===== src/rtl/m_len_lookup_arbiter.sv =====
// ----------------------------------------------------------------------------
// m_len_lookup_arbiter
//
// Shares the single link_id -> M-length lookup path among NUM_REQ requesters.
// A round-robin arbiter picks one requester at a time. Its link_id goes out as
// a one-cycle id_enable pulse. The M length is captured LOOKUP_LAT cycles later
// and returned on a valid/ready response channel. Only one request is in
// flight at a time. An out-of-range link_id is answered with an error
// response, and no lookup is issued for it.
//
// Ports
//   clk          system clock, rising edge
//   n_rst        asynchronous active-low reset
//   req_valid    per-requester lookup request
//   req_link_id  link_id of requester i in bits [6i+5:6i]
//   req_ready    one-hot accept pulse (combinational, IDLE only)
//   lk_id_enable one-cycle pulse to the lookup path
//   lk_link_id   link_id presented to the lookup path (held until next issue)
//   lk_m_len     M length returned by the lookup path
//   rsp_valid    response available
//   rsp_ready    consumer accepts response
//   rsp_req_idx  requester that owns the response
//   rsp_m_len    captured M length, 0 on error
//   rsp_err      link_id exceeded MAX_LINK_ID
//   busy         high whenever the FSM is not IDLE
// ----------------------------------------------------------------------------
module m_len_lookup_arbiter #(
    parameter int         NUM_REQ     = 4,
    parameter int         LOOKUP_LAT  = 2,
    parameter logic [5:0] MAX_LINK_ID = 6'd47
) (
    input  logic                   clk,
    input  logic                   n_rst,
    input  logic [NUM_REQ-1:0]     req_valid,
    input  logic [6*NUM_REQ-1:0]   req_link_id,
    output logic [NUM_REQ-1:0]     req_ready,
    output logic                   lk_id_enable,
    output logic [5:0]             lk_link_id,
    input  logic [12:0]            lk_m_len,
    output logic                   rsp_valid,
    input  logic                   rsp_ready,
    output logic [2:0]             rsp_req_idx,
    output logic [12:0]            rsp_m_len,
    output logic                   rsp_err,
    output logic                   busy
);

    typedef enum logic [1:0] {IDLE, ISSUE, WAIT, RESP} state_t;

    localparam logic [2:0] RR_INIT  = 3'(NUM_REQ - 1);
    localparam logic [3:0] LAT_INIT = 4'(LOOKUP_LAT);

    state_t      state_q, state_d;
    logic [2:0]  rr_ptr_q, rr_ptr_d;
    logic [3:0]  cnt_q, cnt_d;
    logic        lk_id_enable_q, lk_id_enable_d;
    logic [5:0]  lk_link_id_q, lk_link_id_d;
    logic        rsp_valid_q, rsp_valid_d;
    logic [2:0]  rsp_req_idx_q, rsp_req_idx_d;
    logic [12:0] rsp_m_len_q, rsp_m_len_d;
    logic        rsp_err_q, rsp_err_d;
    logic        busy_q, busy_d;

    // Requests padded to the architectural maximum of 8, so the arbiter can
    // index them with a plain 3-bit grant index.
    logic [7:0]  valid_ext;
    logic [5:0]  id_ext [8];

    generate
        for (genvar gi = 0; gi < 8; gi++) begin : g_ext
            if (gi < NUM_REQ) begin : g_used
                assign valid_ext[gi] = req_valid[gi];
                assign id_ext[gi]    = req_link_id[6*gi +: 6];
            end else begin : g_pad
                assign valid_ext[gi] = 1'b0;
                assign id_ext[gi]    = 6'd0;
            end
        end
    endgenerate

    // Candidate index k positions after base, wrapping at NUM_REQ.
    function automatic logic [2:0] rr_next(input logic [2:0] base, input int k);
        int s;
        s = int'(base) + k;
        if (s >= NUM_REQ) s = s - NUM_REQ;
        return 3'(s);
    endfunction

    // Round-robin search that starts just after the last winner.
    logic       grant_any;
    logic [2:0] grant_idx;

    always_comb begin
        grant_any = 1'b0;
        grant_idx = rr_ptr_q;
        for (int k = 1; k <= NUM_REQ; k++) begin
            if (!grant_any && valid_ext[rr_next(rr_ptr_q, k)]) begin
                grant_any = 1'b1;
                grant_idx = rr_next(rr_ptr_q, k);
            end
        end
    end

    // The accept pulse must be combinational so that valid&ready meet in the
    // grant cycle itself.
    generate
        for (genvar gi = 0; gi < NUM_REQ; gi++) begin : g_ready
            assign req_ready[gi] = (state_q == IDLE) && grant_any &&
                                   (grant_idx == 3'(gi));
        end
    endgenerate

    always_comb begin
        state_d        = state_q;
        rr_ptr_d       = rr_ptr_q;
        cnt_d          = cnt_q;
        lk_id_enable_d = 1'b0;
        lk_link_id_d   = lk_link_id_q;
        rsp_valid_d    = rsp_valid_q;
        rsp_req_idx_d  = rsp_req_idx_q;
        rsp_m_len_d    = rsp_m_len_q;
        rsp_err_d      = rsp_err_q;

        case (state_q)
            IDLE: begin
                if (grant_any) begin
                    rr_ptr_d      = grant_idx;
                    rsp_req_idx_d = grant_idx;
                    if (id_ext[grant_idx] <= MAX_LINK_ID) begin
                        // id_enable is registered, so it is raised on entry
                        // to ISSUE and drops again when ISSUE is left.
                        state_d        = ISSUE;
                        lk_id_enable_d = 1'b1;
                        lk_link_id_d   = id_ext[grant_idx];
                    end else begin
                        state_d     = RESP;
                        rsp_valid_d = 1'b1;
                        rsp_err_d   = 1'b1;
                        rsp_m_len_d = 13'd0;
                    end
                end
            end
            ISSUE: begin
                cnt_d   = LAT_INIT;
                state_d = WAIT;
            end
            WAIT: begin
                cnt_d = cnt_q - 4'd1;
                // A count of 1 marks the cycle that is LOOKUP_LAT cycles past
                // the ISSUE cycle. The data is valid here.
                if (cnt_q == 4'd1) begin
                    rsp_m_len_d = lk_m_len;
                    rsp_err_d   = 1'b0;
                    rsp_valid_d = 1'b1;
                    state_d     = RESP;
                end
            end
            RESP: begin
                if (rsp_ready) begin
                    rsp_valid_d = 1'b0;
                    state_d     = IDLE;
                end
            end
            default: state_d = IDLE;
        endcase

        busy_d = (state_d != IDLE);
    end

    always_ff @(posedge clk or negedge n_rst) begin
        if (!n_rst) begin
            state_q        <= IDLE;
            rr_ptr_q       <= RR_INIT;
            cnt_q          <= 4'd0;
            lk_id_enable_q <= 1'b0;
            lk_link_id_q   <= 6'd0;
            rsp_valid_q    <= 1'b0;
            rsp_req_idx_q  <= 3'd0;
            rsp_m_len_q    <= 13'd0;
            rsp_err_q      <= 1'b0;
            busy_q         <= 1'b0;
        end else begin
            state_q        <= state_d;
            rr_ptr_q       <= rr_ptr_d;
            cnt_q          <= cnt_d;
            lk_id_enable_q <= lk_id_enable_d;
            lk_link_id_q   <= lk_link_id_d;
            rsp_valid_q    <= rsp_valid_d;
            rsp_req_idx_q  <= rsp_req_idx_d;
            rsp_m_len_q    <= rsp_m_len_d;
            rsp_err_q      <= rsp_err_d;
            busy_q         <= busy_d;
        end
    end

    assign lk_id_enable = lk_id_enable_q;
    assign lk_link_id   = lk_link_id_q;
    assign rsp_valid    = rsp_valid_q;
    assign rsp_req_idx  = rsp_req_idx_q;
    assign rsp_m_len    = rsp_m_len_q;
    assign rsp_err      = rsp_err_q;
    assign busy         = busy_q;

endmodule


===== config.mk =====
export PLATFORM = ihp-sg13g2
export DESIGN_NAME = m_len_lookup_arbiter
export DESIGN_NICKNAME = d
export VERILOG_FILES = /design/src/rtl/m_len_lookup_arbiter.sv
export SDC_FILE = /design/constraint.sdc
export NUM_CORES = 1
export LEC_CHECK = 0
export BUFFER_PORTS_ARGS = -buffer_cell sg13g2_buf_2
export CELL_PAD_IN_SITES_DETAIL_PLACEMENT = 2
export CELL_PAD_IN_SITES_GLOBAL_PLACEMENT = 2
export CORE_MARGIN = 22
export CORE_UTILIZATION = 35
export CTS_CLUSTER_SIZE = 7
export DETAILED_ROUTE_END_ITERATION = 6
export HOLD_SLACK_MARGIN = 0.06
export PLACE_DENSITY = 0.88
export SLEW_MARGIN = 40
export SYNTH_ARGS = -nofsm -noshare
export SYNTH_HDL_FRONTEND = slang
export SYNTH_SLANG_ARGS = --single-unit

===== constraint.sdc =====
create_clock -name clk -period 2.6 [get_ports clk]
set_input_delay 0.52 -clock clk [delete_from_list [all_inputs] [get_ports clk]]
set_output_delay 0.52 -clock clk [all_outputs]
set_load 0.02 [all_outputs]

Word-level counts from Yosys, hierarchy flattened

Cells that the tools add are included.

Register bits: 35
Output and inout bits: 30
Input bits: 44

$add $sub $neg: 9
Equal/unequal tests: 11
Muxes and demuxes: 43
Reductions and logical operators: 21
$lt $le $gt $ge: 10
Bitwise logic cells: 1

Operators with widths:

| kind                  | count |
|---|---|
| $mux W13              | 3 |
| $pmux W13 S2          | 1 |
| $mux W3               | 8 |
| $bmux W6 S3           | 1 |
| $ge A4 B3 Y1 const B  | 4 |
| $lt A3 B4 Y1 const B  | 4 |
| $mux W1               | 16 |
| $bmux W1 S3           | 4 |
| $mux W6               | 2 |
| $sub A3 B3 Y3 const B | 4 |
| $add A3 B2 Y4 const B | 2 |
| $logic_and A1 B1 Y1   | 8 |
| $mux W2               | 4 |
| $ne A2 B2 Y1 const B  | 4 |
| $pmux W2 S4           | 1 |
| $pmux W4 S2           | 1 |
| $eq A3 B2 Y1 const B  | 2 |
| $le A6 B6 Y1 const B  | 1 |
| $reduce_bool A2 Y1    | 3 |
| $reduce_and A5 Y1     | 1 |
| $add A3 B1 Y4 const B | 1 |
| $add A3 B3 Y4 const B | 1 |
| $eq A2 B2 Y1 const B  | 2 |
| $eq A4 B1 Y1 const B  | 1 |
| 14 further kinds      | 16 |

Longest topological paths before layout

Gate-level depths: netlist of run 1.

Word-level depth: 24
Gate-level depth with buffers: 12
Gate-level depth less buffers: 7

Least setup slack after synthesis of run 1

Ideal clock, no wire load.

Kind: in2out
Start: in req_valid[0]
End: out req_ready[0]
Stages on the path: 8
Data required time: 2.080 ns
Data arrival time: 1.636 ns
Path slack: 0.444 ns
Path buffers: 3
Path through: nor2b_1 mux4_1 buf_2 buf_1 buf_2 nor2_1 xnor2_1 nor3_1

Word-level cells in the longest chain between the ends: 14

Ends and longest elaborated chain:

| what                                                           | line     | source |
|---|---|---|
| from (decl)                                                    | 34       | `input logic [NUM_REQ-1:0] req_valid,` |
| $bmux W1 S3                                                    | 97       | `if (!grant_any && valid_ext[rr_next(rr_ptr_q, k)]) begin` |
| $mux W1 (implied by the code)                                  | 97       |  |
| $mux W1                                                        | 97       |  |
| $logic_not A1 Y1                                               | 97       |  |
| $logic_and A1 B1 Y1                                            | 97       |  |
| $mux W1                                                        | 97       |  |
| $logic_not A1 Y1                                               | 97       |  |
| $logic_and A1 B1 Y1                                            | 97       |  |
| $mux W1                                                        | 97       |  |
| $logic_not A1 Y1                                               | 97       |  |
| $logic_and A1 B1 Y1                                            | 97       |  |
| $mux W3 / $mux W1 (equally long branches)                      | 97       |  |
| $logic_not A3 Y1 / $logic_and A1 B1 Y1 (equally long branches) | 109, 108 |  |
| $logic_and A1 B1 Y1 *                                          | 108      | `assign req_ready[gi] = (state_q == IDLE) && grant_any &&` |
| to (decl)                                                      | 36       | `output logic [NUM_REQ-1:0] req_ready,` |

Every way passes the cells marked *; elsewhere a longest branch is shown, timed or not. The select of a mux whose other input is x is not followed.

Worst setup path after layout of run 1

Start: reg rr_ptr_q[0]
End: out req_ready[1]

Word-level cells in the longest chain between the ends: 17

Ends and longest elaborated chain:

| what                                                       | line     | source |
|---|---|---|
| from (decl)                                                | 54       | `logic [2:0] rr_ptr_q, rr_ptr_d;` |
| from (signal assigned)                                     | 184      | `rr_ptr_q <= rr_ptr_d;` |
| $add A3 B1 Y4                                              | 84       | `s = int'(base) + k;` |
| $ge A4 B3 Y1 / $sub A3 B3 Y3 (equally long branches)       | 85       | `if (s >= NUM_REQ) s = s - NUM_REQ;` |
| $mux W3                                                    | 85       |  |
| $bmux W1 S3                                                | 97       |  |
| $mux W1 (implied by the code)                              | 97       |  |
| $mux W1                                                    | 97       |  |
| $logic_not A1 Y1                                           | 97       |  |
| $logic_and A1 B1 Y1                                        | 97       |  |
| $mux W1                                                    | 97       |  |
| $logic_not A1 Y1                                           | 97       |  |
| $logic_and A1 B1 Y1                                        | 97       |  |
| $mux W1                                                    | 97       |  |
| $logic_not A1 Y1                                           | 97       |  |
| $logic_and A1 B1 Y1                                        | 97       |  |
| $mux W3 / $mux W1 (equally long branches)                  | 97       |  |
| $eq A3 B1 Y1 / $logic_and A1 B1 Y1 (equally long branches) | 109, 108 |  |
| $logic_and A1 B1 Y1 *                                      | 108      |  |

Marks and branches as above.

==> results of run 1 <==
-- report_power, final --
group,total (mW),switching [mW],internal [mW]
Clock,0.263,0.129,0.134
Sequential,1.10,0.102,0.996
Combinational,2.07,1.29,0.786
Total,3.43,1.52,1.92
-- registers in the layout (all words and copies together), names as in the netlist --
signal        count
rsp_req_idx       3
rsp_valid         1
lk_id_enable      1
busy              1
state_q           2
rr_ptr_q          2
lk_link_id        6
cnt_q             4
rsp_m_len        13
rsp_err           1
-- metal layers --
layer   vias to the layer above  part of all wire  GRT usage
Metal1                     1815                 -          -
Metal2                     1736              0.60      0.218
Metal3                       83              0.38      0.105
Metal4                        0             0.025    0.00188
Metal5                        -                 0          0
-- layout by cell type (no fill, tap or decap), types with 17 or more instances in the layout --
master	netlist	layout
nand2_1	61	61
buf_2	12	74
o21ai_1	17	17
a21oi_1	24	24
nor4_1	21	21
nor2_1	39	39
and2_1	33	33
a21o_1	22	22
inv_1	14	20
dfrbpq_1	34	34
buf_1	28	53
a221oi_1	45	45
-- logic make-up after synthesis --
logic type      count (synthesis)  share of synthesized area
mux                            10                     0.0383
compound gates                116                      0.241
flops                          34                      0.288
xor+xnor                        5                     0.0125
simple gates                  216                      0.331
buf+inv                        61                     0.0900
-- worst register-to-register path, stage by stage, from the launching register on --
cell and delay, ns:
dfrbpq_1 0.34, buf_2 0.20, mux2_1 0.20, or2_1 0.14, a221oi_1 0.23, nand2b_1 0.14
buf_1 0.17, a221oi_1 0.14, a22oi_1 0.23, buf_1 0.23, a21o_1 0.16
-- metrics by stage --
stage,hold WS (ns),area [um^2],utilization
after detailed placement,0.288,6410,0.401
after global placement,0.286,6410,0.401
final,0.294,6580,0.412
after floorplan,0.305,5780,-
after global routing,0.318,6580,0.412
after CTS,0.300,6580,0.411
-- final timing paths --
kind,endpoint,slack [ns],depth (start not counted)
max in group asynchronous,rsp_req_idx[1],1.77,2
min,rsp_req_idx[1],0.29,2
min reg2reg,rsp_req_idx[1],0.29,2
max,req_ready[1],0.12,8
max reg2reg,rsp_m_len[12],0.32,10
min in group asynchronous,cnt_q[1],0.51,1
-- area by class of cell --
class                      instances  area, um^2  share of cell area
clock inverter                     6        32.7             0.00496
clock buffer                       9         131              0.0199
inverter                          15        94.3              0.0143
multi-input combinational        347        3600               0.547
timing repair buffer             127        1060               0.160
sequential                        34        1670               0.253
==> out/results.txt, run 1 <==
outcome: complete, no violations
CTS resizes: 0
detailed-placement wirelength estimate: 14100 um
clk_skew: 0.00572 ns
max-fanout violation count: 0
Synth area leader: dfrbpq_1
share of post-route cells with drive strength above 1: 0.164
sum of routed wire segments on Metal2: 10200 um
Antenna Nets Post-Route: 0
gpl congestion: 0.506
Max clock buf depth: 2
first drt pass iteration count: 4
Rows: 33
WP buf/inv: 2
launch point of the worst reg-to-reg path: rr_ptr_q[0]
pre-CTS setup slack: 0.142 ns
post-synthesis cell area: 5780 um^2
Die Wd: 173 um
clk slew on worst S/H paths: 0.04 ns
final hold vios: 0
synth unique cells: 32
initial antenna violation count: 0
Die Ht: 173 um
Worst Setup SP: rr_ptr_q[0]
most frequent cell after synthesis: nand2_1
period utilization: 0.954
Top cell by count, worst path: buf_2
Syn Inst Count: 442
Slowest cell on crit path: dfrbpq_1
Min-Delay Path Class: register to register
vias per std cell: 6.75
H-tree level count: 3
largest net degree at the start of global routing: 9
Post-CTS Hold Buffers: 0
Global Route Usage Sum: 0.0777
Synth-to-Final Area Change: 13.8%
Max VDD drop: 9.59 mV
CTS Buf Count: 9
Via Count: 3634
Post-Syn Area per Cell: 13.1 um^2
Filler Cell Count: 1154
gr ovfl total: 0
top post-synthesis cells by count: 61 x nand2_1, 45 x a221oi_1, 39 x nor2_1
register bit count reported by yosys: 34
root buf cell: buf_4
DP Cell Count: 523
Port Buffer Count: 73
register area share after synthesis: 0.288
Hold Path Origin: rsp_req_idx[1]
static leakage: 598 nW
Synth top area share: 0.288
delay-heaviest family, CP: simple AND/OR/NAND/NOR gates
final cell count without fillers: 538
setup ws final: 0.120 ns
Ports: 74
ratio of total power to cell area: 522 nW/um^2
die area: 29800 um^2
syn nets: 486
vias in the first global route: 3836
fmax: 403 MHz
total power: 3.43 mW
synth top area cells: dfrbpq_1 29%, a221oi_1 11%, nand2_1 7.7%
RSZ-0062 raised after global routing: false
startpoint types: register
Nets: 578
Worst Tran Pin Value: 0.372 ns
crit end category: primary output
first-pass GRT wire length: 26300 um
Metal3 wire length: 6480 um
Sink Count: 34
DR iter-0 viols: 183
Final TNS setup: 0 ns
Slew HR: 0.852
Final setup viols: 0
initial core utilization: 0.362
WP data arrival: 1.96 ns
critical-path cell list: buf_2 -> mux2_1 -> or2_1 -> a221oi_1 -> nand2b_1 -> nand2_1 -> nor3_1 -> buf_2
# diodes: 0
Tapcells: 0
WL/cell: 31.8 um
most used flip-flop cell after synthesis: dfrbpq_1
core area: 16000 um^2
CTS tree: done
worst path required time: 2.08 ns
final worst path period need: 2.48 ns
Synth Warn #: 1
drt drc: 0
Post-CTS Setup Inserts: 0
CP Max Fanout: 8
WS Path Type: register to primary output
maxcap violations: 0
Detailed Route WL: 17100 um
WL Metal4: 431 um
Final Max Tran Viols: 0
Clock Latency Late Sink: 0.23 ns
Largest stage delay, worst path: 0.34 ns
(Power assumes the default switching activity.)
==> run 2: changes to the inputs <==
--- a/config.mk
+++ b/config.mk
@@ -14,7 +14,7 @@
 export DETAILED_ROUTE_END_ITERATION = 6
 export HOLD_SLACK_MARGIN = 0.06
 export PLACE_DENSITY = 0.88
-export SLEW_MARGIN = 40
+export SETUP_SLACK_MARGIN = 0.15
 export SYNTH_ARGS = -nofsm -noshare
 export SYNTH_HDL_FRONTEND = slang
 export SYNTH_SLANG_ARGS = --single-unit
==> run 2 against run 1 <==
  * Clock power is essentially flat
  * Die area is the same
  * Critical path type unchanged
  * First-iteration DRC count grew 23%
  * Critical endpoint is now req_ready[0]
==> out/results.txt, run 2 (synthesis gave the netlist of run 1 again) <==
Detailed Route WL: 17200 um
Filler Cell Count: 1152
commonest non-fill, non-tap cell in the layout: buf_2
# diodes: 0
GR Metal3 Demand/Resource: 0.105
gr ovfl total: 0
period utilization: 0.906
Metal3 wire length: 6560 um
Max VDD drop: 9.62 mV
H-tree level count: 3
Ports: 74
Port Buffer Count: 73
critical-path cell list: buf_2 -> mux2_1 -> or2_1 -> a22oi_1 -> nor2_1 -> xnor2_1 -> nor3_1 -> buf_2
CP Max Fanout: 8
Sink Count: 34
Finished Cell Area: 6600 um^2
Top cell by count, worst path: buf_2
max-fanout violation count: 0
DP Area: 6410 um^2
maxcap violations: 0
Nets: 580
Final Max Tran Viols: 0
Final setup viols: 0
delay-heaviest family, CP: simple AND/OR/NAND/NOR gates
initial core utilization: 0.362
Die Wd: 173 um
crit end category: primary output
initial antenna violation count: 0
Antenna Nets Post-Route: 0
gpl congestion: 0.506
static leakage: 597 nW
fmax: 424 MHz
Min-Delay Path Class: register to register
Via Count: 3693
Final TNS setup: 0 ns
clk slew on worst S/H paths: 0.04 ns
vias in the first global route: 3836
startpoint types: register
Metal4 Usage GRT: 0.00188
die area: 29800 um^2
Hold Path Origin: rsp_req_idx[1]
largest net degree at the start of global routing: 9
WL Metal4: 540 um
GR peak layer: Metal2
clk_skew: 0.00614 ns
detailed-placement wirelength estimate: 14100 um
sum of routed wire segments on Metal2: 10100 um
WL/cell: 31.8 um
DR iter-0 viols: 226
Max clock buf depth: 2
CTS tree: done
max reg flops: 13
vias per std cell: 6.84
Post-CTS Hold Buffers: 0
Global Route Usage Sum: 0.0777
final hold vios: 0
drt drc: 0
Rows: 33
Worst Setup SP: rr_ptr_q[0]
final worst path period need: 2.36 ns
Synth-to-Final Area Change: 14.1%
WP buf/inv: 2
RSZ-0062 raised after global routing: false
Slew HR: 0.843
outcome: complete, no violations
Tapcells: 0
Clock Latency Late Sink: 0.23 ns
Largest stage delay, worst path: 0.27 ns
worst path required time: 2.08 ns
first-pass GRT wire length: 26300 um
share of post-route cells with drive strength above 1: 0.167
WS Path Type: register to primary output
WP data arrival: 1.84 ns
launch point of the worst reg-to-reg path: rr_ptr_q[0]
Die Ht: 173 um
most frequent cells in the layout: 74 x buf_2, 60 x nand2_1, 55 x buf_1
Worst Tran Pin Value: 0.395 ns
routing usage on Metal2: 0.218
core area: 16000 um^2
Slowest cell on crit path: dfrbpq_2
root buf cell: buf_4
first drt pass iteration count: 4
ratio of total power to cell area: 522 nW/um^2
CTS Buf Count: 9
## run 2: per-layer routing
metal | vias up | share of wire
Metal4 | 0 | 0.031
Metal1 | 1821 | -
Metal2 | 1776 | 0.59
Metal3 | 96 | 0.38
Metal5 | - | 0
## run 2: path summary, 6_finish.rpt
kind / end / slack, ns / cells after the start
min reg2reg: rsp_req_idx[1] / 0.29 / 2
max in group asynchronous: rr_ptr_q[1] / 1.77 / 2
min: rsp_req_idx[1] / 0.29 / 2
max: req_ready[0] / 0.24 / 8
min in group asynchronous: cnt_q[1] / 0.51 / 1
max reg2reg: lk_link_id[2] / 0.45 / 11
## run 2: area by class of cell
type	instances	area (um^2)	area share
clock buffer	9	131	0.0198
timing repair buffer	129	1070	0.162
inverter	15	94.3	0.0143
multi-input combinational	347	3610	0.546
sequential	34	1670	0.253
clock inverter	6	32.7	0.00495
## run 2: timing repair
action / in CTS / in global routing
setup buffers: 0 / 2
pin swaps: 0 / 1
resized for setup: 0 / 3
setup endpoints to repair: 2 / 4
## run 2: where the power goes
part           total, mW  internal [mW]  switching [mW]
sequential          1.10          0.998           0.102
clock              0.262          0.134           0.128
combinational       2.08          0.790            1.29
## run 2: tightest hold or removal path, delay by kind of cell (launching register included)
kind,cells,cell delay (ns)
flops,1,0.18
compound gates,1,0.05
buf+inv,1,0.03
## run 2: metrics by stage
stage	worst slack (ns)	hold WS, ns	power (mW)	cells	util
2_1_floorplan	0.444	0.305	2.57	442	-
3_3_place_gp	0.202	0.286	3.06	523	0.401
3_5_place_dp	0.142	0.288	3.16	523	0.401
4_1_cts	0.138	0.300	3.44	538	0.411
5_1_grt	0.160	0.318	3.70	540	0.413
6_report	0.244	0.295	3.44	540	0.413
==> run 3: changes to the inputs <==
--- a/config.mk
+++ b/config.mk
@@ -8,13 +8,11 @@
 export BUFFER_PORTS_ARGS = -buffer_cell sg13g2_buf_2
 export CELL_PAD_IN_SITES_DETAIL_PLACEMENT = 2
 export CELL_PAD_IN_SITES_GLOBAL_PLACEMENT = 2
-export CORE_MARGIN = 22
+export CORE_MARGIN = 20
 export CORE_UTILIZATION = 35
 export CTS_CLUSTER_SIZE = 7
 export DETAILED_ROUTE_END_ITERATION = 6
-export HOLD_SLACK_MARGIN = 0.06
 export PLACE_DENSITY = 0.88
-export SETUP_SLACK_MARGIN = 0.15
 export SYNTH_ARGS = -nofsm -noshare
 export SYNTH_HDL_FRONTEND = slang
 export SYNTH_SLANG_ARGS = --single-unit
==> run 3 against run 2 <==
  * Combinational power up 3%
  * Via count up 3.2%
  * Highest routed layer unchanged
  * Largest cell class unchanged
  * First-iteration DRC count up 7.5%
  * Fmax down 3.8%
  * Non-clock buffer count up 2
  * Sequential cell count unchanged
==> out/results.txt, run 3 (synthesis gave the netlist of run 1 again) <==
vias per std cell: 7.03
WL/cell: 34.0 um
crit end category: primary output
fmax: 408 MHz
Ports: 74
Synth-to-Final Area Change: 14.2%
initial antenna violation count: 0
Via Count: 3810
# diodes: 0
Nets: 582
core area: 16000 um^2
max reg flops: 13
WS Path Type: register to primary output
pre-CTS setup slack: 0.159 ns
max-fanout violation count: 0
CP Max Fanout: 7
Clock Latency Late Sink: 0.24 ns
final hold vios: 0
detailed-placement wirelength estimate: 14200 um
Antenna Nets Post-Route: 0
Die Ht: 169 um
critical-path cell list: buf_1 -> inv_1 -> mux4_1 -> a221oi_1 -> nor2b_1 -> nor2_1 -> nor3_1 -> buf_2
initial core utilization: 0.362
period utilization: 0.942
root buf cell: buf_4
Global Route Usage Sum: 0.0879
Final setup viols: 0
setup ws final: 0.150 ns
Detailed Route WL: 18400 um
ratio of total power to cell area: 535 nW/um^2
WP data arrival: 1.93 ns
Tapcells: 0
drt drc: 0
gpl congestion: 0.505
DR iter-0 viols: 243
commonest non-fill, non-tap cell in the layout: buf_2
core occupancy in the finished layout: 0.413
Slew HR: 0.835
Final Max Tran Viols: 0
Sink Count: 34
Filler Cell Count: 1155
clk_skew: 0.0110 ns
largest net degree at the start of global routing: 9
startpoint types: register
gr ovfl total: 0
delay-heaviest family, CP: simple AND/OR/NAND/NOR gates
Rows: 33
first-pass GRT wire length: 28400 um
worst path required time: 2.08 ns
Worst Tran Pin Value: 0.412 ns
Max clock buf depth: 2
most frequent cells in the layout: 74 x buf_2, 61 x nand2_1, 57 x buf_1
Min-Delay Path Class: register to register
static leakage: 594 nW
outcome: complete, no violations
CTS Buf Count: 9
share of post-route cells with drive strength above 1: 0.162
maxcap violations: 0
clk slew on worst S/H paths: 0.05 ns
CTS tree: done
WP buf/inv: 3
first drt pass iteration count: 4
H-tree level count: 3
vias in the first global route: 3870
final worst path period need: 2.45 ns
Port Buffer Count: 73
die area: 28400 um^2
Largest stage delay, worst path: 0.26 ns
Die Wd: 169 um
Slowest cell on crit path: nor2b_1
Max VDD drop: 5.23 mV
[run 3: cell count changes in the layout (fill, tap and decap cells not counted)]
cell	previous run	this run
nor2b_1	6	7
buf_1	55	57
nand2_2	2	1
nor2b_2	1	0
nand2_1	60	61
[run 3: metal layers]
layer,vias to the layer above,wire length (um),GRT usage
Metal5,-,0,0
Metal4,0,576,0
Metal3,118,6640,0.114
Metal2,1864,11200,0.256
Metal1,1828,-,-
[run 3: worst register-to-register path: stages (launching register included)]
cell and delay (ns):
dfrbpq_1 0.25, buf_1 0.19, inv_1 0.15, mux4_1 0.24, buf_1 0.15, buf_1 0.19, a21oi_1 0.09, a221oi_1 0.27
nand2_1 0.14, a22oi_1 0.20, buf_1 0.22, a21o_1 0.16
[run 3: final cells by class]
cell class                      count  area (um^2)  share of cell area
Timing Repair Buffer              131         1090               0.164
Multi-Input combinational cell    347         3600               0.544
Clock buffer                        9          131              0.0198
Sequential cell                    34         1670               0.252
Clock inverter                      6         32.7             0.00494
Inverter                           15         94.3              0.0143
[run 3: where the power goes]
| part | internal (mW) | switching [mW] | total, mW |
|---|---|---|---|
| clock | 0.134 | 0.144 | 0.278 |
| combinational | 0.791 | 1.36 | 2.15 |
| sequential | 0.997 | 0.115 | 1.11 |
[run 3: repair_timing]
action,4_1_cts,5_1_grt
hold buffers,0,0
endpoints found under the hold margin,0,0
resized for setup,0,1
endpoints found under the setup margin,0,3
setup buffers,0,2
[run 3: per-stage QoR]
step / instance area, um^2 / cells / setup TNS (ns) / hold slack, ns / power [mW]
3_3_place_gp: 6430 / 525 / 0 / 0.286 / 3.05
4_1_cts: 6590 / 540 / 0 / 0.303 / 3.51
6_report: 6610 / 542 / 0 / 0.303 / 3.54
2_1_floorplan: 5780 / 442 / 0 / 0.305 / 2.57
3_5_place_dp: 6430 / 525 / 0 / 0.295 / 3.18
5_1_grt: 6610 / 542 / -0.00441 / 0.322 / 3.78
[run 3: final timing paths]
path | slack [ns] | from | endpoint | depth (start not counted)
max | 0.15 | rr_ptr_q[1] | req_ready[3] | 8
min | 0.30 | lk_link_id[4] | lk_link_id[4] | 2
max reg2reg | 0.23 | rr_ptr_q[1] | rsp_m_len[2] | 11
min reg2reg | 0.30 | lk_link_id[4] | lk_link_id[4] | 2
max in group asynchronous | 1.55 | n_rst | rsp_req_idx[0] | 3
min in group asynchronous | 0.50 | n_rst | rsp_m_len[11] | 1
